Note: the PDK is modified. The flow below ran on ASAP7 with modified .lib files, in which the cells' delays, pin capacitances and power were randomly rescaled. The results are therefore not those of the original ASAP7. The other PDK files (.lef, .gds, wire RC) are unchanged.

### src/rtl/grid_render_pkg.sv
// Purpose : shared constants, derived widths and flash FSM encoding for the grid renderer.
// Latency : n/a (package only).
// Backpr. : n/a (package only).
package grid_render_pkg;

    // Default geometry; the renderer's parameters take these as defaults.
    localparam int CELL_LOG2_DEF = 4;
    localparam int COLS_DEF      = 10;
    localparam int ROWS_DEF      = 20;

    // Board RAM address widths for the default geometry.
    localparam int ROW_W = $clog2(ROWS_DEF);
    localparam int COL_W = $clog2(COLS_DEF);

    // Colour codes with a fixed meaning.
    localparam int COLOR_EMPTY = 0;
    localparam int COLOR_GRID  = 1;

    // Line-clear flash sequencer states.
    typedef enum logic {
        FS_IDLE  = 1'b0,
        FS_FLASH = 1'b1
    } flash_state_e;

endpackage

### src/rtl/grid_pixel_render_flash_seq.sv
// Purpose : line-clear flash sequencer; blinks the latched rows for FLASH_TOGGLES half-periods.
// Latency : blank_row follows state on the clock after a frame_tick; flash_done is a 1-cycle registered pulse.
// Backpr. : none; flash_start is ignored while a sequence is running.
//
// Ports: clk/rst (async, active-high), frame_tick, flash_start, flash_rows[ROWS-1:0] in;
//        flash_busy, flash_done, blank_row[ROWS-1:0] out.
module flash_seq
    import grid_render_pkg::*;
#(
    parameter int ROWS          = ROWS_DEF,
    parameter int FLASH_PERIOD  = 8,
    parameter int FLASH_TOGGLES = 6
) (
    input  logic            clk,
    input  logic            rst,
    input  logic            frame_tick,
    input  logic            flash_start,
    input  logic [ROWS-1:0] flash_rows,
    output logic            flash_busy,
    output logic            flash_done,
    output logic [ROWS-1:0] blank_row
);

    localparam int TICK_W = (FLASH_PERIOD > 1) ? $clog2(FLASH_PERIOD) : 1;
    localparam int TOG_W  = $clog2(FLASH_TOGGLES + 1);

    flash_state_e      state_q, state_d;
    logic [ROWS-1:0]   mask_q, mask_d;
    logic              vis_q, vis_d;
    logic [TICK_W-1:0] tick_cnt_q, tick_cnt_d;
    logic [TOG_W-1:0]  tog_cnt_q, tog_cnt_d;
    logic              done_q, done_d;

    always_comb begin
        state_d    = state_q;
        mask_d     = mask_q;
        vis_d      = vis_q;
        tick_cnt_d = tick_cnt_q;
        tog_cnt_d  = tog_cnt_q;
        done_d     = 1'b0;
        case (state_q)
            FS_IDLE: begin
                // A frame_tick arriving with the start is deliberately not counted.
                if (flash_start) begin
                    state_d    = FS_FLASH;
                    mask_d     = flash_rows;
                    vis_d      = 1'b1;
                    tick_cnt_d = '0;
                    tog_cnt_d  = '0;
                end
            end
            FS_FLASH: begin
                if (frame_tick) begin
                    if (tick_cnt_q == TICK_W'(FLASH_PERIOD - 1)) begin
                        tick_cnt_d = '0;
                        vis_d      = ~vis_q;
                        tog_cnt_d  = tog_cnt_q + 1'b1;
                        // Even toggle count leaves vis_d = 1, so rows end visible.
                        if (tog_cnt_d == TOG_W'(FLASH_TOGGLES)) begin
                            state_d   = FS_IDLE;
                            mask_d    = '0;
                            tog_cnt_d = '0;
                            done_d    = 1'b1;
                        end
                    end else begin
                        tick_cnt_d = tick_cnt_q + 1'b1;
                    end
                end
            end
            default: state_d = FS_IDLE;
        endcase
    end

    always_ff @(posedge clk or posedge rst) begin
        if (rst) begin
            state_q    <= FS_IDLE;
            mask_q     <= '0;
            vis_q      <= 1'b1;
            tick_cnt_q <= '0;
            tog_cnt_q  <= '0;
            done_q     <= 1'b0;
        end else begin
            state_q    <= state_d;
            mask_q     <= mask_d;
            vis_q      <= vis_d;
            tick_cnt_q <= tick_cnt_d;
            tog_cnt_q  <= tog_cnt_d;
            done_q     <= done_d;
        end
    end

    assign flash_busy = (state_q == FS_FLASH);
    assign flash_done = done_q;
    assign blank_row  = ((state_q == FS_FLASH) && !vis_q) ? mask_q : '0;

endmodule

### src/rtl/grid_pixel_render.sv
// Purpose : pipelined playfield renderer: cell hit test, board RAM lookup, flash blanking, registered colour.
// Latency : exactly 2 clocks from pix_en to out_valid; one pixel per clock.
// Backpr. : none; pix_en bubbles propagate as out_valid = 0 and other outputs hold.
//
// Ports: clk/rst (async, active-high); pix_en, addr_x/addr_y in; rd_row/rd_col out, rd_data in
//        (sync RAM, 1-cycle read); frame_tick, flash_start, flash_rows in; flash_busy, flash_done out;
//        out_valid, out_in_grid, out_edge, out_inner, out_color out.
// Option : define GRID_PIXEL_LINES_EN to draw empty-cell borders in colour COLOR_GRID.
module grid_pixel_render
    import grid_render_pkg::*;
#(
    parameter int CELL_LOG2     = CELL_LOG2_DEF,
    parameter int COLS          = COLS_DEF,
    parameter int ROWS          = ROWS_DEF,
    parameter int ORG_X         = 240,
    parameter int ORG_Y         = 80,
    parameter int COLOR_W       = 3,
    parameter int FLASH_PERIOD  = 8,
    parameter int FLASH_TOGGLES = 6
) (
    input  logic                     clk,
    input  logic                     rst,
    input  logic                     pix_en,
    input  logic [9:0]               addr_x,
    input  logic [9:0]               addr_y,
    output logic [$clog2(ROWS)-1:0]  rd_row,
    output logic [$clog2(COLS)-1:0]  rd_col,
    input  logic [COLOR_W-1:0]       rd_data,
    input  logic                     frame_tick,
    input  logic                     flash_start,
    input  logic [ROWS-1:0]          flash_rows,
    output logic                     flash_busy,
    output logic                     flash_done,
    output logic                     out_valid,
    output logic                     out_in_grid,
    output logic                     out_edge,
    output logic                     out_inner,
    output logic [COLOR_W-1:0]       out_color
);

    localparam int RW = $clog2(ROWS);
    localparam int CW = $clog2(COLS);

`ifdef GRID_PIXEL_LINES_EN
    localparam bit LINES_EN = 1'b1;
`else
    localparam bit LINES_EN = 1'b0;
`endif

    // ---------------- stage 0: hit test ----------------
    logic [9:0] dx, dy, cx, cy;
    logic       in_grid0;

    always_comb begin
        // Left/top of origin wraps dx/dy; the >= checks reject those pixels.
        dx       = addr_x - 10'(ORG_X);
        dy       = addr_y - 10'(ORG_Y);
        cx       = dx >> CELL_LOG2;
        cy       = dy >> CELL_LOG2;
        in_grid0 = (addr_x >= 10'(ORG_X)) && (addr_y >= 10'(ORG_Y)) &&
                   (cx < 10'(COLS)) && (cy < 10'(ROWS));
    end

    // Stage-1 registers: RAM address plus in-cell offset metadata.
    logic [RW-1:0]        rd_row_q, rd_row_d;
    logic [CW-1:0]        rd_col_q, rd_col_d;
    logic                 s1_vld_q, s1_vld_d;
    logic                 s1_grid_q, s1_grid_d;
    logic [CELL_LOG2-1:0] s1_offx_q, s1_offx_d;
    logic [CELL_LOG2-1:0] s1_offy_q, s1_offy_d;

    // Stage-2 registers: metadata aligned with rd_data.
    logic                 s2_vld_q, s2_vld_d;
    logic                 s2_grid_q, s2_grid_d;
    logic [CELL_LOG2-1:0] s2_offx_q, s2_offx_d;
    logic [CELL_LOG2-1:0] s2_offy_q, s2_offy_d;
    logic [RW-1:0]        s2_row_q, s2_row_d;

    // Output registers.
    logic                 out_valid_q, out_valid_d;
    logic                 out_grid_q, out_grid_d;
    logic                 out_inner_q, out_inner_d;
    logic [COLOR_W-1:0]   out_color_q, out_color_d;

    logic [ROWS-1:0]      blank_row;
    logic                 inner2;
    logic                 blank2;

    flash_seq #(
        .ROWS          (ROWS),
        .FLASH_PERIOD  (FLASH_PERIOD),
        .FLASH_TOGGLES (FLASH_TOGGLES)
    ) u_flash_seq (
        .clk         (clk),
        .rst         (rst),
        .frame_tick  (frame_tick),
        .flash_start (flash_start),
        .flash_rows  (flash_rows),
        .flash_busy  (flash_busy),
        .flash_done  (flash_done),
        .blank_row   (blank_row)
    );

    always_comb begin
        // Stage 0 -> 1: capture only on pix_en so idle cycles hold the address.
        rd_row_d  = rd_row_q;
        rd_col_d  = rd_col_q;
        s1_grid_d = s1_grid_q;
        s1_offx_d = s1_offx_q;
        s1_offy_d = s1_offy_q;
        s1_vld_d  = pix_en;
        if (pix_en) begin
            rd_row_d  = in_grid0 ? cy[RW-1:0] : '0;
            rd_col_d  = in_grid0 ? cx[CW-1:0] : '0;
            s1_grid_d = in_grid0;
            s1_offx_d = dx[CELL_LOG2-1:0];
            s1_offy_d = dy[CELL_LOG2-1:0];
        end

        // Stage 1 -> 2: RAM is reading rd_row_q/rd_col_q this cycle.
        s2_vld_d  = s1_vld_q;
        s2_grid_d = s2_grid_q;
        s2_offx_d = s2_offx_q;
        s2_offy_d = s2_offy_q;
        s2_row_d  = s2_row_q;
        if (s1_vld_q) begin
            s2_grid_d = s1_grid_q;
            s2_offx_d = s1_offx_q;
            s2_offy_d = s1_offy_q;
            s2_row_d  = rd_row_q;
        end

        // Stage 2 -> out: rd_data now belongs to the stage-2 pixel.
        inner2 = s2_grid_q &&
                 (s2_offx_q != '0) && (s2_offx_q != '1) &&
                 (s2_offy_q != '0) && (s2_offy_q != '1);
        blank2 = blank_row[s2_row_q];

        out_valid_d = s2_vld_q;
        out_grid_d  = out_grid_q;
        out_inner_d = out_inner_q;
        out_color_d = out_color_q;
        if (s2_vld_q) begin
            out_grid_d  = s2_grid_q;
            out_inner_d = inner2;
            if (!s2_grid_q || blank2) begin
                out_color_d = COLOR_W'(COLOR_EMPTY);
            end else if (LINES_EN && (rd_data == COLOR_W'(COLOR_EMPTY)) && !inner2) begin
                out_color_d = COLOR_W'(COLOR_GRID);
            end else begin
                out_color_d = rd_data;
            end
        end
    end

    always_ff @(posedge clk or posedge rst) begin
        if (rst) begin
            rd_row_q    <= '0;
            rd_col_q    <= '0;
            s1_vld_q    <= 1'b0;
            s1_grid_q   <= 1'b0;
            s1_offx_q   <= '0;
            s1_offy_q   <= '0;
            s2_vld_q    <= 1'b0;
            s2_grid_q   <= 1'b0;
            s2_offx_q   <= '0;
            s2_offy_q   <= '0;
            s2_row_q    <= '0;
            out_valid_q <= 1'b0;
            out_grid_q  <= 1'b0;
            out_inner_q <= 1'b0;
            out_color_q <= '0;
        end else begin
            rd_row_q    <= rd_row_d;
            rd_col_q    <= rd_col_d;
            s1_vld_q    <= s1_vld_d;
            s1_grid_q   <= s1_grid_d;
            s1_offx_q   <= s1_offx_d;
            s1_offy_q   <= s1_offy_d;
            s2_vld_q    <= s2_vld_d;
            s2_grid_q   <= s2_grid_d;
            s2_offx_q   <= s2_offx_d;
            s2_offy_q   <= s2_offy_d;
            s2_row_q    <= s2_row_d;
            out_valid_q <= out_valid_d;
            out_grid_q  <= out_grid_d;
            out_inner_q <= out_inner_d;
            out_color_q <= out_color_d;
        end
    end

    assign rd_row      = rd_row_q;
    assign rd_col      = rd_col_q;
    assign out_valid   = out_valid_q;
    assign out_in_grid = out_grid_q;
    assign out_edge    = out_grid_q;
    assign out_inner   = out_inner_q;
    assign out_color   = out_color_q;

endmodule

### config.mk
export PLATFORM = asap7
export DESIGN_NAME = grid_pixel_render
export DESIGN_NICKNAME = d
export VERILOG_FILES = /design/src/rtl/grid_render_pkg.sv /design/src/rtl/grid_pixel_render_flash_seq.sv /design/src/rtl/grid_pixel_render.sv
export SDC_FILE = /design/constraint.sdc
export NUM_CORES = 1
export LEC_CHECK = 0
export BUFFER_PORTS_ARGS = -buffer_cell BUFx2_ASAP7_75t_R
export CAP_MARGIN = 10
export CELL_PAD_IN_SITES_DETAIL_PLACEMENT = 1
export CELL_PAD_IN_SITES_GLOBAL_PLACEMENT = 1
export CORE_ASPECT_RATIO = 1.2
export CORE_UTILIZATION = 35
export CORNER = TC
export DETAILED_ROUTE_END_ITERATION = 6
export PLACE_DENSITY_LB_ADDON = 0.25
export SLEW_MARGIN = 25
export SYNTH_ARGS = -nofsm -noshare
export SYNTH_HDL_FRONTEND = slang
export SYNTH_SLANG_ARGS = --single-unit
export TC_NLDM_LIB_FILES = /design/modified/asap7sc7p5t_AO_RVT_TT_nldm_211120.lib /design/modified/asap7sc7p5t_INVBUF_RVT_TT_nldm_220122.lib /design/modified/asap7sc7p5t_OA_RVT_TT_nldm_211120.lib /design/modified/asap7sc7p5t_SIMPLE_RVT_TT_nldm_211120.lib /design/modified/asap7sc7p5t_SEQ_RVT_TT_nldm_220123.lib
### constraint.sdc
# times in ps, capacitances in fF
create_clock -name clk -period 960 [get_ports clk]
set_clock_uncertainty 5 [all_clocks]
set_input_delay 144 -clock clk [delete_from_list [all_inputs] [get_ports clk]]
set_output_delay 144 -clock clk [all_outputs]
set_load 5 [all_outputs]
### asap7_excerpts/config.mk
# From asap7/config.mk (excerpt)
# A value set with ?= is a default, which the design's own settings replace.
export DONT_USE_CELLS          = *x1p*_ASAP7* *xp*_ASAP7*
export DONT_USE_CELLS          += SDF* ICG*
export MIN_ROUTING_LAYER       ?= M2
export MIN_CLK_ROUTING_LAYER   ?= M4
export MAX_ROUTING_LAYER       ?= M7
### asap7_excerpts/tech.lef
# From asap7/lef/asap7_tech_1x_201209.lef (excerpt)
LAYER M1
  TYPE ROUTING ;
  DIRECTION VERTICAL ;
  PITCH 0.036 ;
  WIDTH 0.018 ;
END M1
LAYER M2
  TYPE ROUTING ;
  DIRECTION HORIZONTAL ;
  WIDTH 0.018 ;
  PITCH 0.045 0.036 ;
END M2
LAYER M3
  TYPE ROUTING ;
  DIRECTION VERTICAL ;
  PITCH 0.036 ;
  WIDTH 0.018 ;
END M3
LAYER M4
  TYPE ROUTING ;
  DIRECTION HORIZONTAL ;
  PITCH 0.048 ;
  WIDTH 0.024 ;
END M4
LAYER M5
  TYPE ROUTING ;
  DIRECTION VERTICAL ;
  PITCH 0.048 ;
  WIDTH 0.024 ;
END M5
LAYER M6
  TYPE ROUTING ;
  DIRECTION HORIZONTAL ;
  PITCH 0.064 ;
  WIDTH 0.032 ;
END M6
LAYER M7
  TYPE ROUTING ;
  DIRECTION VERTICAL ;
  PITCH 0.064 ;
  WIDTH 0.032 ;
  TYPE ROUTING ;
  DIRECTION VERTICAL ;
END M7
# From asap7/lef/asap7sc7p5t_28_R_1x_220121a.lef (excerpt)
SITE asap7sc7p5t
  CLASS CORE ;
  SIZE 0.054 BY 0.270 ;
END asap7sc7p5t
### asap7_excerpts/setRC.tcl
# From asap7/setRC.tcl (excerpt)
# Resistance in kohm and capacitance in fF, per um of wire. Final timing uses extracted values instead.
set_layer_rc -layer M2 -resistance 4.62311E-02 -capacitance 1.84542E-01
set_layer_rc -layer M3 -resistance 3.63251E-02 -capacitance 1.53955E-01
set_layer_rc -layer M4 -resistance 2.03083E-02 -capacitance 1.89434E-01
set_layer_rc -layer M5 -resistance 1.93005E-02 -capacitance 1.71593E-01
set_layer_rc -layer M6 -resistance 1.18619E-02 -capacitance 1.76146E-01
set_layer_rc -layer M7 -resistance 1.25311E-02 -capacitance 1.47030E-01
set_wire_rc -signal -resistance 3.23151E-02 -capacitance 1.73323E-01
set_wire_rc -clock -resistance 5.13971E-02 -capacitance 1.44549E-01
### asap7_excerpts/modified/cells.lib
/* modified .lib (not the original values) */
/* Excerpt of the modified library that the flow read. It holds, for a selection of cell families,
   the type with the most total area after synthesis of the first run. Some cells of the worst setup
   path after synthesis of the first run are included. Delay tables are given for some arcs of that
   path, cut to the rows and columns near its slews and loads. Where several tables fit an arc's
   edges, the slowest sets its delay; tables that set no delay on this path are left out. Further
   tables are examples, with their first few index points only. Units and nominal conditions, the
   same in each file, are given once. Everything else is left out. */
/* /design/modified/asap7sc7p5t_AO_RVT_TT_nldm_211120.lib (modified) */
library (asap7sc7p5t_AO_RVT_TT_nldm_211120) {
  delay_model : table_lookup;
  capacitive_load_unit (1,ff);
  leakage_power_unit : "1pW";
  time_unit : "1ps";
  voltage_unit : "1V";
  nom_voltage : 0.7;
  lu_table_template (delay_template_7x7_x1) {
    variable_1 : input_net_transition;
    variable_2 : total_output_net_capacitance;
  }
  power_lut_template (power_template_7x7_x1) {
    variable_1 : input_transition_time;
    variable_2 : total_output_net_capacitance;
  }
  cell (AO21x1_ASAP7_75t_R) {
    area : 0.08748;
    pin (Y) {
      direction : output;
      function : "(A1 * A2) + (B)";
      timing () {
        related_pin : "B";
        timing_sense : positive_unate;
        timing_type : combinational;
        when : "(!A1 * A2)";
        cell_fall (delay_template_7x7_x1) {
          index_1 ("10, 20");
          index_2 ("0.72, 1.44, 2.88");
          values ( \
            "23.1613, 26.3654, 31.8921", \
            "25.8483, 29.031, 34.5668" \
          );
        }
      }
    }
    pin (A1) {
      direction : input;
      capacitance : 0.795116;
    }
    pin (A2) {
      direction : input;
      capacitance : 0.815129;
    }
    pin (B) {
      direction : input;
      capacitance : 0.816154;
    }
  }
  cell (AO32x1_ASAP7_75t_R) {
    area : 0.11664;
    leakage_power () {
      value : 211.727;
    }
    pin (Y) {
      direction : output;
      function : "(A1 * A2 * A3) + (B1 * B2)";
      internal_power () {
        related_pin : "B2";
        when : "(!A1 * !A2 * !A3 * B1)";
        rise_power (power_template_7x7_x1) {
          index_1 ("5, 10, 20");
          index_2 ("0.72, 1.44");
          values ( \
            "0.147936, 0.153301", \
            "0.144301, 0.149604", \
            "0.138724, 0.142685" \
          );
        }
      }
    }
    pin (A1) {
      direction : input;
      capacitance : 0.718431;
    }
    pin (A2) {
      direction : input;
      capacitance : 0.596127;
    }
    pin (A3) {
      direction : input;
      capacitance : 0.665418;
    }
    pin (B1) {
      direction : input;
      capacitance : 0.633563;
    }
    pin (B2) {
      direction : input;
      capacitance : 0.57362;
    }
  }
}
/* /design/modified/asap7sc7p5t_INVBUF_RVT_TT_nldm_220122.lib (modified) */
library (asap7sc7p5t_INVBUF_RVT_TT_nldm_211120) {
  lu_table_template (delay_template_7x7_x1) {
    variable_1 : input_net_transition;
    variable_2 : total_output_net_capacitance;
  }
  power_lut_template (power_template_7x7_x1) {
    variable_1 : input_transition_time;
    variable_2 : total_output_net_capacitance;
  }
  cell (BUFx2_ASAP7_75t_R) {
    area : 0.0729;
    leakage_power () {
      value : 252.388;
    }
    pin (Y) {
      direction : output;
      function : "A";
    }
    pin (A) {
      direction : input;
      capacitance : 0.769362;
    }
  }
  cell (BUFx6f_ASAP7_75t_R) {
    area : 0.1458;
    pin (Y) {
      direction : output;
      function : "A";
      timing () {
        related_pin : "A";
        timing_sense : positive_unate;
        timing_type : combinational;
        cell_fall (delay_template_7x7_x1) {
          index_1 ("20, 40, 80");
          index_2 ("2.88, 5.76, 11.52");
          values ( \
            "19.9848, 22.0702, 25.6119", \
            "25.6373, 27.8262, 31.4909", \
            "33.4438, 35.8265, 39.6442" \
          );
        }
      }
    }
    pin (A) {
      direction : input;
      capacitance : 1.73213;
    }
  }
  cell (INVx1_ASAP7_75t_R) {
    area : 0.04374;
    leakage_power () {
      value : 74.1803;
    }
    pin (Y) {
      direction : output;
      function : "!A";
      timing () {
        related_pin : "A";
        timing_sense : negative_unate;
        timing_type : combinational;
        cell_rise (delay_template_7x7_x1) {
          index_1 ("5, 10, 20");
          index_2 ("0.72, 1.44, 2.88");
          values ( \
            "9.11744, 12.9905, 20.5597", \
            "11.4832, 15.333, 22.853", \
            "15.303, 20.1546, 27.9373" \
          );
        }
      }
      internal_power () {
        related_pin : "A";
        rise_power (power_template_7x7_x1) {
          index_1 ("5, 10, 20");
          index_2 ("0.72, 1.44");
          values ( \
            "0.15197, 0.155946", \
            "0.145296, 0.149047", \
            "0.142956, 0.145327" \
          );
        }
      }
    }
    pin (A) {
      direction : input;
      capacitance : 0.725316;
    }
  }
}
/* /design/modified/asap7sc7p5t_OA_RVT_TT_nldm_211120.lib (modified) */
library (asap7sc7p5t_OA_RVT_TT_nldm_211120) {
  lu_table_template (delay_template_7x7_x1) {
    variable_1 : input_net_transition;
    variable_2 : total_output_net_capacitance;
  }
  cell (OA21x2_ASAP7_75t_R) {
    area : 0.10206;
    leakage_power () {
      value : 222.278;
    }
    pin (Y) {
      direction : output;
      function : "(A1 * B) + (A2 * B)";
    }
    pin (A1) {
      direction : input;
      capacitance : 0.587965;
    }
    pin (A2) {
      direction : input;
      capacitance : 0.619984;
    }
    pin (B) {
      direction : input;
      capacitance : 0.607013;
    }
  }
  cell (OAI22x1_ASAP7_75t_R) {
    area : 0.1458;
    pin (Y) {
      direction : output;
      function : "(!A1 * !A2) + (!B1 * !B2)";
      timing () {
        related_pin : "B2";
        timing_sense : negative_unate;
        timing_type : combinational;
        when : "(A1 * A2 * !B1)";
        cell_rise (delay_template_7x7_x1) {
          index_1 ("10, 20");
          index_2 ("0.72, 1.44, 2.88");
          values ( \
            "20.5842, 24.9378, 33.5178", \
            "25.5344, 29.9202, 38.4162" \
          );
        }
      }
    }
    pin (A1) {
      direction : input;
      capacitance : 1.13449;
    }
    pin (A2) {
      direction : input;
      capacitance : 1.28069;
    }
    pin (B1) {
      direction : input;
      capacitance : 1.03747;
    }
    pin (B2) {
      direction : input;
      capacitance : 1.1891;
    }
  }
}
/* /design/modified/asap7sc7p5t_SIMPLE_RVT_TT_nldm_211120.lib (modified) */
library (asap7sc7p5t_SIMPLE_RVT_TT_nldm_211120) {
  lu_table_template (delay_template_7x7_x1) {
    variable_1 : input_net_transition;
    variable_2 : total_output_net_capacitance;
  }
  cell (AND2x2_ASAP7_75t_R) {
    area : 0.08748;
    leakage_power () {
      value : 262.125;
    }
    pin (Y) {
      direction : output;
      function : "(A * B)";
    }
    pin (A) {
      direction : input;
      capacitance : 0.66699;
    }
    pin (B) {
      direction : input;
      capacitance : 0.726324;
    }
  }
  cell (AND3x1_ASAP7_75t_R) {
    area : 0.08748;
    pin (Y) {
      direction : output;
      function : "(A * B * C)";
      timing () {
        related_pin : "C";
        timing_sense : positive_unate;
        timing_type : combinational;
        cell_fall (delay_template_7x7_x1) {
          index_1 ("20, 40, 80");
          index_2 ("0.72, 1.44, 2.88");
          values ( \
            "23.5659, 26.6521, 32.3321", \
            "29.8742, 33.091, 38.9161", \
            "38.5728, 41.9554, 47.8094" \
          );
        }
      }
    }
    pin (A) {
      direction : input;
      capacitance : 0.813862;
    }
    pin (B) {
      direction : input;
      capacitance : 0.763161;
    }
    pin (C) {
      direction : input;
      capacitance : 0.76216;
    }
  }
  cell (NAND2x1_ASAP7_75t_R) {
    area : 0.08748;
    leakage_power () {
      value : 99.4467;
    }
    pin (Y) {
      direction : output;
      function : "(!A) + (!B)";
      timing () {
        related_pin : "A";
        timing_sense : negative_unate;
        timing_type : combinational;
        cell_rise (delay_template_7x7_x1) {
          index_1 ("5, 10, 20");
          index_2 ("0.72, 1.44");
          values ( \
            "12.6601, 16.2764", \
            "14.7528, 18.4879", \
            "19.2159, 22.8805" \
          );
        }
      }
    }
    pin (A) {
      direction : input;
      capacitance : 1.27734;
    }
    pin (B) {
      direction : input;
      capacitance : 1.27753;
    }
  }
  cell (NOR2x1_ASAP7_75t_R) {
    area : 0.08748;
    leakage_power () {
      value : 174.794;
    }
    pin (Y) {
      direction : output;
      function : "(!A * !B)";
      timing () {
        related_pin : "A";
        timing_sense : negative_unate;
        timing_type : combinational;
        cell_rise (delay_template_7x7_x1) {
          index_1 ("5, 10, 20");
          index_2 ("0.72, 1.44, 2.88");
          values ( \
            "8.07165, 10.5117, 15.3186", \
            "9.37932, 11.8386, 16.6705", \
            "11.4555, 14.1921, 19.0499" \
          );
        }
      }
    }
    pin (A) {
      direction : input;
      capacitance : 1.37186;
    }
    pin (B) {
      direction : input;
      capacitance : 1.39354;
    }
  }
  cell (OR3x1_ASAP7_75t_R) {
    area : 0.08748;
    leakage_power () {
      value : 211.403;
    }
    pin (Y) {
      direction : output;
      function : "(A) + (B) + (C)";
      timing () {
        related_pin : "C";
        timing_sense : positive_unate;
        timing_type : combinational;
        cell_fall (delay_template_7x7_x1) {
          index_1 ("5, 10");
          index_2 ("1.44, 2.88");
          values ( \
            "40.6811, 48.3457", \
            "42.1453, 49.8211" \
          );
        }
      }
    }
    pin (A) {
      direction : input;
      capacitance : 0.603339;
    }
    pin (B) {
      direction : input;
      capacitance : 0.564123;
    }
    pin (C) {
      direction : input;
      capacitance : 0.564415;
    }
  }
  cell (OR5x1_ASAP7_75t_R) {
    area : 0.11664;
    pin (Y) {
      direction : output;
      function : "(A) + (B) + (C) + (D) + (E)";
      timing () {
        related_pin : "E";
        timing_sense : positive_unate;
        timing_type : combinational;
        cell_fall (delay_template_7x7_x1) {
          index_1 ("5, 10, 20");
          index_2 ("1.44, 2.88");
          values ( \
            "64.4817, 73.8264", \
            "65.8558, 75.2546", \
            "68.2938, 77.6848" \
          );
        }
      }
    }
    pin (A) {
      direction : input;
      capacitance : 0.526994;
    }
    pin (B) {
      direction : input;
      capacitance : 0.47906;
    }
    pin (C) {
      direction : input;
      capacitance : 0.477366;
    }
    pin (D) {
      direction : input;
      capacitance : 0.478009;
    }
    pin (E) {
      direction : input;
      capacitance : 0.516063;
    }
  }
  cell (TIEHIx1_ASAP7_75t_R) {
    area : 0.04374;
    leakage_power () {
      value : 1.48185;
    }
    pin (H) {
      direction : output;
      function : "1";
    }
  }
  cell (XNOR2x2_ASAP7_75t_R) {
    area : 0.16038;
    leakage_power () {
      value : 409.209;
    }
    pin (Y) {
      direction : output;
      function : "(A * B) + (!A * !B)";
      timing () {
        related_pin : "A";
        timing_sense : positive_unate;
        timing_type : combinational;
        when : "B";
        cell_rise (delay_template_7x7_x1) {
          index_1 ("5, 10");
          index_2 ("1.44, 2.88, 5.76");
          values ( \
            "17.8753, 20.892, 26.0726", \
            "18.8178, 21.8341, 27.0158" \
          );
        }
      }
    }
    pin (A) {
      direction : input;
      capacitance : 1.10883;
    }
    pin (B) {
      direction : input;
      capacitance : 1.072;
    }
  }
}
/* /design/modified/asap7sc7p5t_SEQ_RVT_TT_nldm_220123.lib (modified) */
library (asap7sc7p5t_SEQ_RVT_TT_nldm_220123) {
  lu_table_template (delay_template_7x7) {
    variable_1 : input_net_transition;
    variable_2 : total_output_net_capacitance;
  }
  power_lut_template (passive_power_template_7x1) {
    variable_1 : input_transition_time;
  }
  cell (DFFASRHQNx1_ASAP7_75t_R) {
    area : 0.37908;
    leakage_power () {
      value : 652.134;
    }
    pin (QN) {
      direction : output;
      function : "IQN";
      timing () {
        related_pin : "CLK";
        timing_sense : non_unate;
        timing_type : rising_edge;
        cell_rise (delay_template_7x7) {
          index_1 ("5, 10");
          index_2 ("0.72, 1.44, 2.88");
          values ( \
            "41.5417, 45.7428, 52.6513", \
            "42.9387, 47.1384, 54.0516" \
          );
        }
      }
    }
    pin (CLK) {
      direction : input;
      capacitance : 0.467528;
      internal_power () {
        when : "(!D * !RESETN * !SETN * !QN)";
        rise_power (passive_power_template_7x1) {
          index_1 ("5, 10");
          values ( \
            "0.307066, 0.303724" \
          );
        }
      }
    }
    pin (D) {
      direction : input;
      capacitance : 0.567296;
    }
    pin (RESETN) {
      direction : input;
      capacitance : 0.747188;
    }
    pin (SETN) {
      direction : input;
      capacitance : 1.09024;
    }
    ff (IQN,IQNN) {
      clear : "!SETN";
      clocked_on : "CLK";
      next_state : "!D";
      preset : "!RESETN";
    }
  }
}
The following results are with the modified .lib, not the original.
Yosys cells after proc, flatten, opt, wreduce, memory -nomap -nowiden
Cells that the tools add are included.

word-level totals
  bits in registers = 69
  bits of input ports = 48
  output and inout port bits = 18
  word-level logic and storage cells = 88

cells by class
  add/sub/neg operators = 4
  order comparisons = 5
  equal/unequal tests = 8
  multiplexer cells = 32
  bitwise gates (word level) = 2
  reduce and logical (&&, ||, !) cells = 16

operators with widths
  kind                                                                     number
  20-bit 2-to-1 mux                                                        5
  20-bit one-hot mux with 2 select lines                                   1
  3-bit 2-to-1 mux                                                         7
  1-bit 2-to-1 mux                                                         12
  3-bit one-hot mux with 2 select lines                                    2
  10-bit by 7-bit >= comparator with 1-bit output (second input constant)  1
  10-bit by 8-bit >= comparator with 1-bit output (second input constant)  1
  10-bit by 7-bit subtractor with 10-bit output (second input constant)    1
  10-bit by 8-bit subtractor with 10-bit output (second input constant)    1
  1-bit logical AND                                                        8
  2-bit != test (second input constant)                                    4
  4-bit != test (second input constant)                                    2
  4-bit nonzero test                                                       2
  3-bit by 1-bit adder with 3-bit output (second input constant)           2
  3-bit equality test (second input constant)                              2
  5-bit by 6-bit < comparator with 1-bit output (second input constant)    1
  6-bit by 4-bit < comparator with 1-bit output (second input constant)    1
  6-bit by 5-bit < comparator with 1-bit output (second input constant)    1
  1-bit binary-select mux with 5-bit select                                1
  5-bit 2-to-1 mux                                                         1
  4-bit 2-to-1 mux                                                         1
  1-bit one-hot mux with 2 select lines                                    2
  4-bit AND reduction                                                      1
  3-bit AND reduction                                                      1
  4 further kinds                                                          6

Logic depth before layout (Yosys ltp)
Gate-level depths: netlist of the first run.

  depth after elaboration = 7
  mapped depth = 6

Modules after synthesis
Synthesis of the first run repeated with hierarchy kept, for this count alone.

second synthesis, totals
  cells, all modules = 419
  area total of the unflattened synthesis = 63.146 um^2

modules (own cells, without submodules)
  module             instances  cells each  area an instance (um^2)  seq. area each (um^2)
  flash_seq          1          215         33.228                   10.993
  grid_pixel_render  1          204         29.918                   15.163

Worst setup path after synthesis of the first run
No wires, ideal clock.

  kind = input-to-reg
  start = input port addr_y[6]
  end = register rd_col_q[0] (netlist: rd_col[0])
  arrival time = 353.2 ps
  required time = 934.9 ps
  slack = 581.8 ps
  cell stages on the path = 6
  buffers on the path = 1
  cell sequence = OR3x1 -> AND3x1 -> AO21x1 -> OR5x1 -> BUFx6f -> OAI22x1

between the ends
  word-level cells in the longest chain between the ends = 5
  elaborated cells on any way between the ends = 7

RTL lines
  element                                                                                line                      text
  from (decl)                                                                            grid_pixel_render.sv:25   input logic [9:0] addr_y,
  branches (longest 3 deep; another with 10-bit by 7-bit subtractor with 10-bit output)  n/a
  1-bit logical AND (*)                                                                  grid_pixel_render.sv:61   (cx < 10'(COLS)) && (cy < 10'(ROWS));
  4-bit 2-to-1 mux (*)                                                                   grid_pixel_render.sv:114  rd_col_d = in_grid0 ? cx[CW-1:0] : '0;
  to (signal assigned)                                                                   grid_pixel_render.sv:175  rd_col_q <= rd_col_d;
  to (decl)                                                                              grid_pixel_render.sv:66   logic [CW-1:0] rd_col_q, rd_col_d;

Mark *: on every way between the ends.
A chain may end at the register's enable or synchronous reset.

Final worst setup path of the first run
  start = register u_flash_seq.state_q (netlist: u_flash_seq.flash_busy)
  end = output port flash_busy

RTL lines
  element                 line                               text
  from (decl)             grid_pixel_render_flash_seq.sv:27  flash_state_e state_q, state_d;
  from (signal assigned)  grid_pixel_render_flash_seq.sv:83  state_q <= state_d;
  to (decl)               grid_pixel_render.sv:32            output logic flash_busy,

No word-level cell between the ends.

Use of the excerpt's cells after synthesis of the first run
instances and area
  cell type         number  area (um^2)
  DFFASRHQNx1       69      26.157
  AO32x1            20      2.333
  INVx1             53      2.318
  NAND2x1           25      2.187
  OA21x2            21      2.143
  OAI22x1           11      1.604
  AND2x2            17      1.487
  AO21x1            15      1.312
  BUFx2             17      1.239
  XNOR2x2           5       0.802
  NOR2x1            8       0.700
  OR3x1             5       0.437
  AND3x1            3       0.262
  OR5x1             2       0.233
  BUFx6f            1       0.146
  TIEHIx1           1       0.044
  other types (15)  45      5.482
  total             318     48.887

Cell delays on the worst setup path before layout of the first run
No wires, ideal clock.

launch
  kind = input-to-reg
  arrival at the input port = 144.0 ps

arc by arc
  cell type  arc    transitions  input slew (ps)  load (fF)  cell delay (ps)  output arrival (ps)
  OR3x1      C->Y   fall->fall   0.0              1.97       42.1             186.1
  AND3x1     C->Y   fall->fall   26.2             0.82       25.9             212.0
  AO21x1     B->Y   fall->fall   10.7             0.52       22.4             234.4
  OR5x1      E->Y   fall->fall   9.0              1.73       67.5             301.9
  BUFx6f     A->Y   fall->fall   30.6             10.93      28.4             330.3
  OAI22x1    B2->Y  fall->rise   16.5             0.57       22.9             353.2

at the end point
  arrival time = 353.2 ps
  required time = 934.9 ps
  slack = 581.8 ps

The following results are with the modified .lib, not the original.
==> out/metrics.yaml, run 1 <==
place:
  numPortBuffers: 65
  dpl_cell_area_um2: 58.0
  dpl.cell_count: 527
  gp_congestion: 0.530
  preCtsSetupSlack_ps: 491
  dpl.hpwl_um: 696
timing:
  drv_slew: 0
  worst_pin_slew_ps: 218
  rsz0062_at_grt: "no"
  slew_headroom: 0.318
  setup_viol: 0
  fmax_ghz: 2.10
  min_period_over_period: 0.497
  layout_setup_ws_ps: 483
  post-route-min-period_ps: 477
  hold_viol_final: 0
  holdWs_ps: 46.0
  setup_tns_ps: 0
clock_network:
  clock_latency_ps: 62
  clk_root_buffer_cell: "BUFx4"
  h-tree-depth: 3
  numCtsBuffers: 9
  cts_resized: 0
  postCtsSetupBuffers: 0
  cts.clk_slew.worst_paths_ps: 23
  ctsHoldBuffers: 0
  clock-sinks: 69
  cts_tree: "done"
  cts_max_path_buffers: 2
power:
  ir_worst_vdd_v: 0.00194
  p_leak_nw: 67.9
  p_per_area_nw_per_um2: 4780
  power_mw: 0.287
hold_path:
  hold_class: "reg2reg"
critical_path:
  crit_type: "reg2out"
  crit_chain: "INVx1 -> BUFx2"
  path_max_fanout: 30
  cp.required_ps: 811
  r2r_setup_slack_ps: 529
  cp_slowest_cell: "DFFASRHQNx1"
  worstPathArrival_ps: 328
  end_kind: "primary output"
  slowest_delay_ps: 140
  critPathLaunchType: "register"
synthesis:
  synth-warning-count: 1
  synthSimpleGateAreaFrac: 0.131
  synth_fa_ha_area_frac: 0
  synth_xor_area_frac: 0.0230
  syn_area_um2: 48.9
  syn_avg_cell_area_um2: 0.154
  yosysUniqueCellTypes: 31
  synth_compound_area_frac: 0.231
  synth_area_leaders: "DFFASRHQNx1, AO32x1, INVx1, NAND2x1, OA21x2"
  synth.top_cell.area_share: 0.535
  ys_ff_latch: 69
  yosysTopAreaCell: "DFFASRHQNx1"
  synth_comb_area_leader: "compound AO/OA/AOI/OAI gates"
  ys_seq_area_frac: 0.535
  synthCells: 318
route:
  drt_wl_total_um: 929
  wl_m3_um: 469
  wl_m2_um: 343
  dr.pass1.iters: 3
  wl_per_cell_um: 1.71
  highest_layer: "M5"
  ant_nets: 0
  vias: 3257
  initialDrtViolationCount: 69
  drcViolationCount: 0
  avgViaCountPerCell: 6.00
  wl_m4_um: 63
global_routing:
  overflow: 0
  grt_pass1_wl_mm: 1.55
  grt_pass1_vias: 3346
  grt_max_degree: 70
  grtUsageTotal: 0.0622
finish:
  multi_input_comb_area_um2: 18.8
  layout-area-overhead-vs-synth_pct: 22.9
  finish.utilization: 0.441
  finalInstanceArea_um2: 60.1
  drive_gt1_frac: 0.323
  mostFrequentLayoutCells: "DFFASRHQNx1, TIEHIx1, BUFx2"
  nFillCells: 899
  num-nets-final: 492
  diodes: 0
  stdcell_count: 543
  regArea_um2: 26.2
floorplanning:
  fp.dieW_um: 12.8
  num_rows: 47
  start_util: 0.358
  die_h_um: 14.9
  io_pins: 66
  die_area_um2: 191
  coreArea_um2: 136
run:
  drv_cap: 0
status:
  status: "finished, final reports clean"
[metal layers]
| metal | vias up | GRT usage |
|---|---|---|
| M2 | 1816 | 0.128 |
| M6 | 0 | 0 |
| M5 | 0 | 0.0337 |
| M4 | 40 | 0.0169 |
| M7 | - | 0 |
| M3 | 145 | 0.126 |
| M1 | 1256 | - |
[final cells by class]
type	count	share of cell area
Inverter	55	0.0410
Sequential cell	69	0.435
Tap cell	94	0.0456
Timing Repair Buffer	66	0.0803
Multi-Input combinational cell	174	0.313
Clock inverter	2	0.00194
Tie cell	69	0.0502
Clock buffer	14	0.0328
[critical path, delay by kind of cell, from the launching register on]
kind / cells / cell delay, ps
buf+inv: 2 / 122
flops: 1 / 140
[cells by family (layout without fill, tap and decap cells)]
kind of cell / Yosys count / after routing
flip-flops: 69 / 69
AND/OR/NAND/NOR: 71 / 71
XOR/XNOR: 7 / 7
buffers and inverters: 74 / 137
other: 1 / 69
AO/OA/AOI/OAI: 96 / 96
[power by group]
group          total, mW  internal [mW]  switching, mW
Combinational     0.0827         0.0474         0.0353
Sequential         0.133          0.114         0.0190
Clock             0.0709         0.0382         0.0327
Total              0.287          0.200         0.0870
[synth_stat cells]
cell type / n
OR4x1: 2
BUFx3: 1
OA211x2: 5
AND4x1: 3
NAND2x1: 25
AO21x1: 15
OR3x1: 5
AND3x1: 3
XOR2x2: 2
BUFx2: 17
AO32x1: 20
XNOR2x2: 5
OA22x2: 1
BUFx6f: 1
AO22x1: 4
OR2x2: 4
TIEHIx1: 1
DFFASRHQNx1: 69
OA21x2: 21
AO222x2: 1
INVx1: 53
INVx2: 2
OAI21x1: 6
AND3x2: 1
OAI22x1: 11
AND2x2: 17
AOI21x1: 9
OR5x1: 2
NOR2x1: 8
AO31x2: 3
AND5x1: 1
[flip-flops by register name (all words and copies together), names as in the netlist]
name / flops
u_flash_seq.mask_q: 20
s2_offx_q: 4
s2_row_q: 5
s2_offy_q: 4
u_flash_seq.flash_busy: 1
out_valid: 1
out_color: 3
u_flash_seq.vis_q: 1
out_edge: 1
rd_row: 5
s2_grid_q: 1
u_flash_seq.tog_cnt_q: 3
s1_offx_q: 4
s1_offy_q: 4
out_valid_d: 1
rd_col: 4
s1_grid_q: 1
u_flash_seq.flash_done: 1
out_inner: 1
s1_vld_q: 1
u_flash_seq.tick_cnt_q: 3
[final timing paths]
| path | from | endpoint | cells after the start |
|---|---|---|---|
| worst max-delay path | u_flash_seq.flash_busy$_DFF_PP0_ | flash_busy | 2 |
| worst min-delay path | s1_offx_q[1]$_DFFE_PP0P_ | s2_offx_q[1]$_DFFE_PP0P_ | 1 |
| worst max register to register | u_flash_seq.flash_busy$_DFF_PP0_ | u_flash_seq.mask_q[11]$_DFFE_PP0P_ | 3 |
| worst min register to register | s1_offx_q[1]$_DFFE_PP0P_ | s2_offx_q[1]$_DFFE_PP0P_ | 1 |
| max in group asynchronous | rst | u_flash_seq.vis_q$_DFFE_PP1P_ | 3 |
| min in group asynchronous | rst | out_color[2]$_DFFE_PP0P_ | 3 |
No activity file was read; power rests on OpenSTA's default activity.
==> inputs of run 2 (changes only) <==
==> constraint.sdc (replaced) <==
# times in ps, capacitances in fF
create_clock -name clk -period 390 [get_ports clk]
set_clock_uncertainty 5 [all_clocks]
set_input_delay 58.5 -clock clk [delete_from_list [all_inputs] [get_ports clk]]
set_output_delay 58.5 -clock clk [all_outputs]
set_load 5 [all_outputs]
The following results are with the modified .lib, not the original.
==> run 2 against run 1 <==
Net effect:
- critical path depth grew 1
- clock power is 83% higher
- global-route usage about the same
- largest cell class unchanged
- via count down 0.18%
- wire length shrank 0.22%
- first-iteration DRC count is 36% lower
- total power up 130%
- die area is the same
- critical path type is now reg2reg
==> out/metrics.yaml, run 2 (synthesis results as in run 1) <==
timing:
  rsz0062_at_grt: "no"
  drv_slew: 0  # unchanged
  holdWs_ps: 14.7  # -31.2 ps
  layout_setup_ws_ps: 45.2  # -438 ps
  setup_viol: 0  # unchanged
  post-route-min-period_ps: 345
  fmax_ghz: 2.90
  worst_pin_slew_ps: 165  # -53.3 ps
  min_period_over_period: 0.884
  hold_viol_final: 0  # unchanged
  setup_tns_ps: 0  # unchanged
  slew_headroom: 0.484  # +0.166
floorplanning:
  start_util: 0.358  # unchanged
  io_pins: 66  # unchanged
  die_h_um: 14.9  # unchanged
  coreArea_um2: 136  # unchanged
  die_area_um2: 191  # unchanged
  num_rows: 47  # unchanged
  fp.dieW_um: 12.8  # unchanged
place:
  gp_congestion: 0.519  # -2.0%
  dpl.hpwl_um: 709  # +1.9%
  numPortBuffers: 65  # unchanged
  preCtsSetupSlack_ps: 28.6  # -462 ps
  dpl_cell_area_um2: 58.6  # +1.0%
  dpl.cell_count: 533  # +1.1%
route:
  dr.pass1.iters: 3  # unchanged
  wl_per_cell_um: 1.69  # -1.3%
  avgViaCountPerCell: 5.92  # -1.3%
  drcViolationCount: 0  # unchanged
  drt_wl_total_um: 927  # -0.22%
  initialDrtViolationCount: 44  # -36%
  ant_nets: 0  # unchanged
  vias: 3251  # -0.18%
clock_network:
  cts_tree: "done"
  h-tree-depth: 3  # unchanged
  postCtsSetupBuffers: 0  # unchanged
  clock_latency_ps: 61  # about the same
  cts_resized: 0  # unchanged
  clk_root_buffer_cell: "BUFx4"
  numCtsBuffers: 9  # unchanged
  cts.clk_slew.worst_paths_ps: 22  # about the same
  cts_max_path_buffers: 2  # unchanged
  ctsHoldBuffers: 0  # unchanged
  clock-sinks: 69  # unchanged
finish:
  finish.utilization: 0.440  # about the same
  regArea_um2: 26.2  # unchanged
  drive_gt1_frac: 0.332  # +0.00893
  mostFrequentLayoutCells: "DFFASRHQNx1, TIEHIx1, BUFx2"
  nFillCells: 859  # -4.4%
  layout-area-overhead-vs-synth_pct: 22.8  # about the same
  diodes: 0  # unchanged
  finalInstanceArea_um2: 60.0  # about the same
  num-nets-final: 498  # +1.2%
  stdcell_count: 549  # +1.1%
  largest_register_ffs: 20  # unchanged
  regMostFlops: "u_flash_seq.mask_q"
  multi_input_comb_area_um2: 18.8  # unchanged
critical_path:
  worstPathArrival_ps: 395  # +67 ps
  critPathLaunchType: "register"
  crit_start: "u_flash_seq.flash_busy$_DFF_PP0_"
  path_max_fanout: 20  # -33%
  end_kind: "register"
  crit_type: "reg2reg"
  timing.rr.start: "u_flash_seq.flash_busy$_DFF_PP0_"
  cp.required_ps: 440  # -371 ps
global_routing:
  grt_pass1_wl_mm: 1.54  # -0.65%
  overflow: 0  # unchanged
  use_m3: 0.125  # -0.00156
  grt_use_m4: 0.0175  # +0.000625
  grt_max_degree: 40  # -43%
  grt.busiest_layer: "M2"
  global_route.usage.m2: 0.137  # +0.00864
  grtUsageTotal: 0.0623  # +0.000118
  grt_pass1_vias: 3259  # -2.6%
hold_path:
  hold_class: "in2reg"
  hp-start: "addr_y[4]"
power:
  p_per_area_nw_per_um2: 11000  # +130%
  cellInternalPower_mw: 0.453  # +130%
  p_sw_frac: 0.315  # +0.0117
  clkPwrFrac: 0.197  # -0.050
  power_mw: 0.662  # +130%
  power_frac_comb: 0.314  # +0.026
  seq_power_share: 0.489  # +0.024
  p_switching_mw: 0.208  # +140%
  p_leak_nw: 67.7  # -0.40%
  ir_worst_vdd_v: 0.00389  # +100%
run:
  drv_cap: 0  # unchanged
status:
  status: "finished, final reports clean"
==> run 2: cell count changes in the layout (fill, tap and decap cells not counted) <==
cell     before  now
BUFx6f        0    1
BUFx5         1    2
BUFx3         1    6
BUFx10        3    0
BUFx16f       1    0
INVx2         4    7
==> run 2: path summary, 6_finish.rpt <==
| check | end | slack, ps | depth (start not counted) |
|---|---|---|---|
| max in group asynchronous | u_flash_seq.mask_q[5]$_DFFE_PP0P_ | 243 | 3 |
| worst min-delay path | rd_row[0]$_DFFE_PP0P_ | 15 | 2 |
| worst max register to register | u_flash_seq.mask_q[3]$_DFFE_PP0P_ | 45 | 3 |
| min in group asynchronous | u_flash_seq.tog_cnt_q[1]$_DFFE_PP0P_ | 34 | 2 |
| worst max-delay path | u_flash_seq.mask_q[3]$_DFFE_PP0P_ | 45 | 3 |
| worst min register to register | s2_offx_q[0]$_DFFE_PP0P_ | 46 | 1 |
==> run 2: worst max-delay path, stage by stage, from the launching register on <==
cell	delay, ps
DFFASRHQNx1	72
OR5x1	100
AO22x1	94
AO32x1	62
==> run 2: power by group through the flow <==
| stage | Clock, mW | Sequential (mW) | Combinational, mW |
|---|---|---|---|
| 5_1_grt | 0.139 | 0.327 | 0.219 |
| 3_3_place_gp | 0 | 0.329 | 0.206 |
| 2_1_floorplan | 0 | 0.324 | 0.185 |
| 4_1_cts | 0.134 | 0.324 | 0.209 |
| 3_5_place_dp | 0 | 0.330 | 0.209 |
| 6_report | 0.130 | 0.323 | 0.208 |
==> run 2: area by class of cell <==
class	instances	share of cell area
Clock buffer	11	0.0192
Clock inverter	5	0.00486
Inverter	55	0.0411
Multi-Input combinational cell	174	0.313
Sequential cell	69	0.436
Tap cell	94	0.0457
Tie cell	69	0.0503
Timing Repair Buffer	72	0.0901
==> run 2: routing by layer <==
layer / wire length (um) / share of wire
M7: 0 / 0
M6: 0 / 0
M5: 38 / 0.041
M4: 58 / 0.063
M3: 469 / 0.51
M2: 361 / 0.39
==> inputs of run 3 (changes only) <==
==> constraint.sdc (replaced) <==
# times in ps, capacitances in fF
create_clock -name clk -period 330 [get_ports clk]
set_clock_uncertainty 5 [all_clocks]
set_input_delay 49.5 -clock clk [delete_from_list [all_inputs] [get_ports clk]]
set_output_delay 49.5 -clock clk [all_outputs]
set_load 5 [all_outputs]
The following results are with the modified .lib, not the original.
==> run 3 against run 2 <==
Net effect:
- global-route usage rose by 0.40 points
- sequential share of layout area fell by 0.41 points
- critical path depth did not move
- core utilization rose by 0.42 points
- sequential power rose by 18%
- total power rose by 19%
==> out/metrics.yaml, run 3 (synthesis results as in run 1) <==
timing:
  setup_tns_ps: 0  # unchanged
  drv_slew: 0  # unchanged
  post-route-min-period_ps: 313
  fmax_ghz: 3.19
  layout_setup_ws_ps: 16.9  # -28.4 ps
  slew_headroom: 0.568  # +0.0832
  rsz0062_at_grt: "no"
  min_period_over_period: 0.949
  setup_viol: 0  # unchanged
  hold_viol_final: 0  # unchanged
  worst_pin_slew_ps: 138  # -26.6 ps
floorplanning:
  die_h_um: 14.9  # unchanged
  die_area_um2: 191  # unchanged
  fp.dieW_um: 12.8  # unchanged
  start_util: 0.358  # unchanged
  io_pins: 66  # unchanged
  num_rows: 47  # unchanged
  coreArea_um2: 136  # unchanged
critical_path:
  rr_endpoint: "out_color[1]$_DFFE_PP0P_"
  crit_type: "reg2out"
  critical_path_buf_inv_count: 3  # +3
  path_max_fanout: 29  # +45%
  critPathLaunchType: "register"
  end_kind: "primary output"
  crit_chain: "BUFx3 -> INVx1 -> BUFx2"
  timing.rr.start: "s2_row_q[0]$_DFFE_PP0P_"
  crit_start: "u_flash_seq.flash_busy$_DFF_PP0_"
  worstPathArrival_ps: 259  # -136 ps
  r2r_setup_slack_ps: 36  # -9 ps
  r2r_cells: 5  # +2
  crit_cells: 3  # unchanged
  cp_slowest_cell: "INVx1"
  critPathCapture: "flash_busy"
  cp.required_ps: 276  # -165 ps
  crit_family: "buffers and inverters"
  slowest_delay_ps: 53  # -46 ps
power:
  ir_worst_vdd_v: 0.00428  # +10%
  p_per_area_nw_per_um2: 13000  # +18%
  power_mw: 0.787  # +19%
  p_leak_nw: 69.4  # +2.6%
global_routing:
  grtUsageTotal: 0.0663  # +0.00400
  grt_pass1_wl_mm: 1.62  # +5.7%
  grt_pass1_vias: 3422  # +5.0%
  grt_max_degree: 34  # -15%
  overflow: 0  # unchanged
clock_network:
  clk_root_buffer_cell: "BUFx4"
  clock-sinks: 69  # unchanged
  cts_resized: 0  # unchanged
  cts_max_path_buffers: 2  # unchanged
  h-tree-depth: 3  # unchanged
  cts_tree: "done"
  clock_latency_ps: 62  # about the same
  ctsHoldBuffers: 1  # +1
  postCtsSetupBuffers: 0  # unchanged
  cts.clk_slew.worst_paths_ps: 21  # about the same
  numCtsBuffers: 9  # unchanged
route:
  wl_m3_um: 503  # +7.2%
  drt_wl_total_um: 973  # +5.0%
  dr.pass1.iters: 4  # +1
  avgViaCountPerCell: 5.94  # +0.38%
  wl_m2_um: 362  # +0.28%
  drcViolationCount: 0  # unchanged
  wl_per_cell_um: 1.75  # +3.8%
  initialDrtViolationCount: 76  # +73%
  ant_nets: 0  # unchanged
  vias: 3299  # +1.5%
  wl_m4_um: 70  # +21%
run:
  drv_cap: 0  # unchanged
finish:
  regMostFlops: "u_flash_seq.mask_q"
  num-nets-final: 505  # +1.4%
  mostFrequentLayoutCells: "DFFASRHQNx1, TIEHIx1, BUFx2"
  largest_register_ffs: 20  # unchanged
  diodes: 0  # unchanged
  drive_gt1_frac: 0.336  # +0.00436
  layout-area-overhead-vs-synth_pct: 23.9
place:
  dpl.hpwl_um: 756  # +6.6%
  preCtsSetupSlack_ps: 13.7  # -15.0 ps
  numPortBuffers: 65  # unchanged
  gp_congestion: 0.521  # +0.23%
hold_path:
  hold_class: "in2reg"
status:
  status: "finished, final reports clean"
run 3: changes by cell type in the layout (fill, tap and decap cells not counted):
cell	change
BUFx3	+6
BUFx2	+1
INVx1	+2
INVx2	-4
BUFx5	+1
run 3: stage by stage:
stage,cells,utilization,hold slack (ps),area [um^2]
finish,555,0.444,5.15,60.6
global route,555,0.444,1.31,60.6
global placement,539,0.433,46.3,59.1
CTS,555,0.444,3.93,60.6
floorplan,386,-,36.1,51.9
detailed placement,539,0.433,46.6,59.1
run 3: layout make-up:
| type | instances | area (um^2) |
|---|---|---|
| sequential | 69 | 26.2 |
| multi-input combinational | 174 | 18.8 |
| fill | 879 | 75.8 |
| inverter | 55 | 2.46 |
| clock buffer | 12 | 1.27 |
| timing repair buffer | 79 | 6.01 |
| tie | 69 | 3.02 |
| tap | 94 | 2.74 |
| clock inverter | 3 | 0.146 |
run 3: routing by layer:
layer,vias up,share of wire,GRT usage
M7,-,0,0
M6,0,0,0
M5,0,0.038,0.0242
M4,33,0.072,0.0263
M3,138,0.52,0.135
M2,1847,0.37,0.138
M1,1281,-,-
run 3: how the worst min path moves through the flow:
stage               slack, ps                  endpoint  cells after the start                startpoint
CTS                         4     rd_row[0]$_DFFE_PP0P_                      2                 addr_y[4]
global route                1     rd_row[0]$_DFFE_PP0P_                      2                 addr_y[4]
global placement           46  s2_offx_q[1]$_DFFE_PP0P_                      1  s1_offx_q[1]$_DFFE_PP0P_
floorplan                  36        s1_vld_q$_DFF_PP0_                      0                    pix_en
detailed placement         47  s2_offy_q[3]$_DFFE_PP0P_                      1  s1_offy_q[3]$_DFFE_PP0P_
finish                      5     rd_row[0]$_DFFE_PP0P_                      2                 addr_y[4]
run 3: report_power, final:
part	leakage, nW	switching, mW	internal (mW)	total (mW)
combinational	39.9	0.110	0.141	0.251
sequential	26.5	0.0488	0.333	0.382
clock	2.99	0.0859	0.0684	0.154
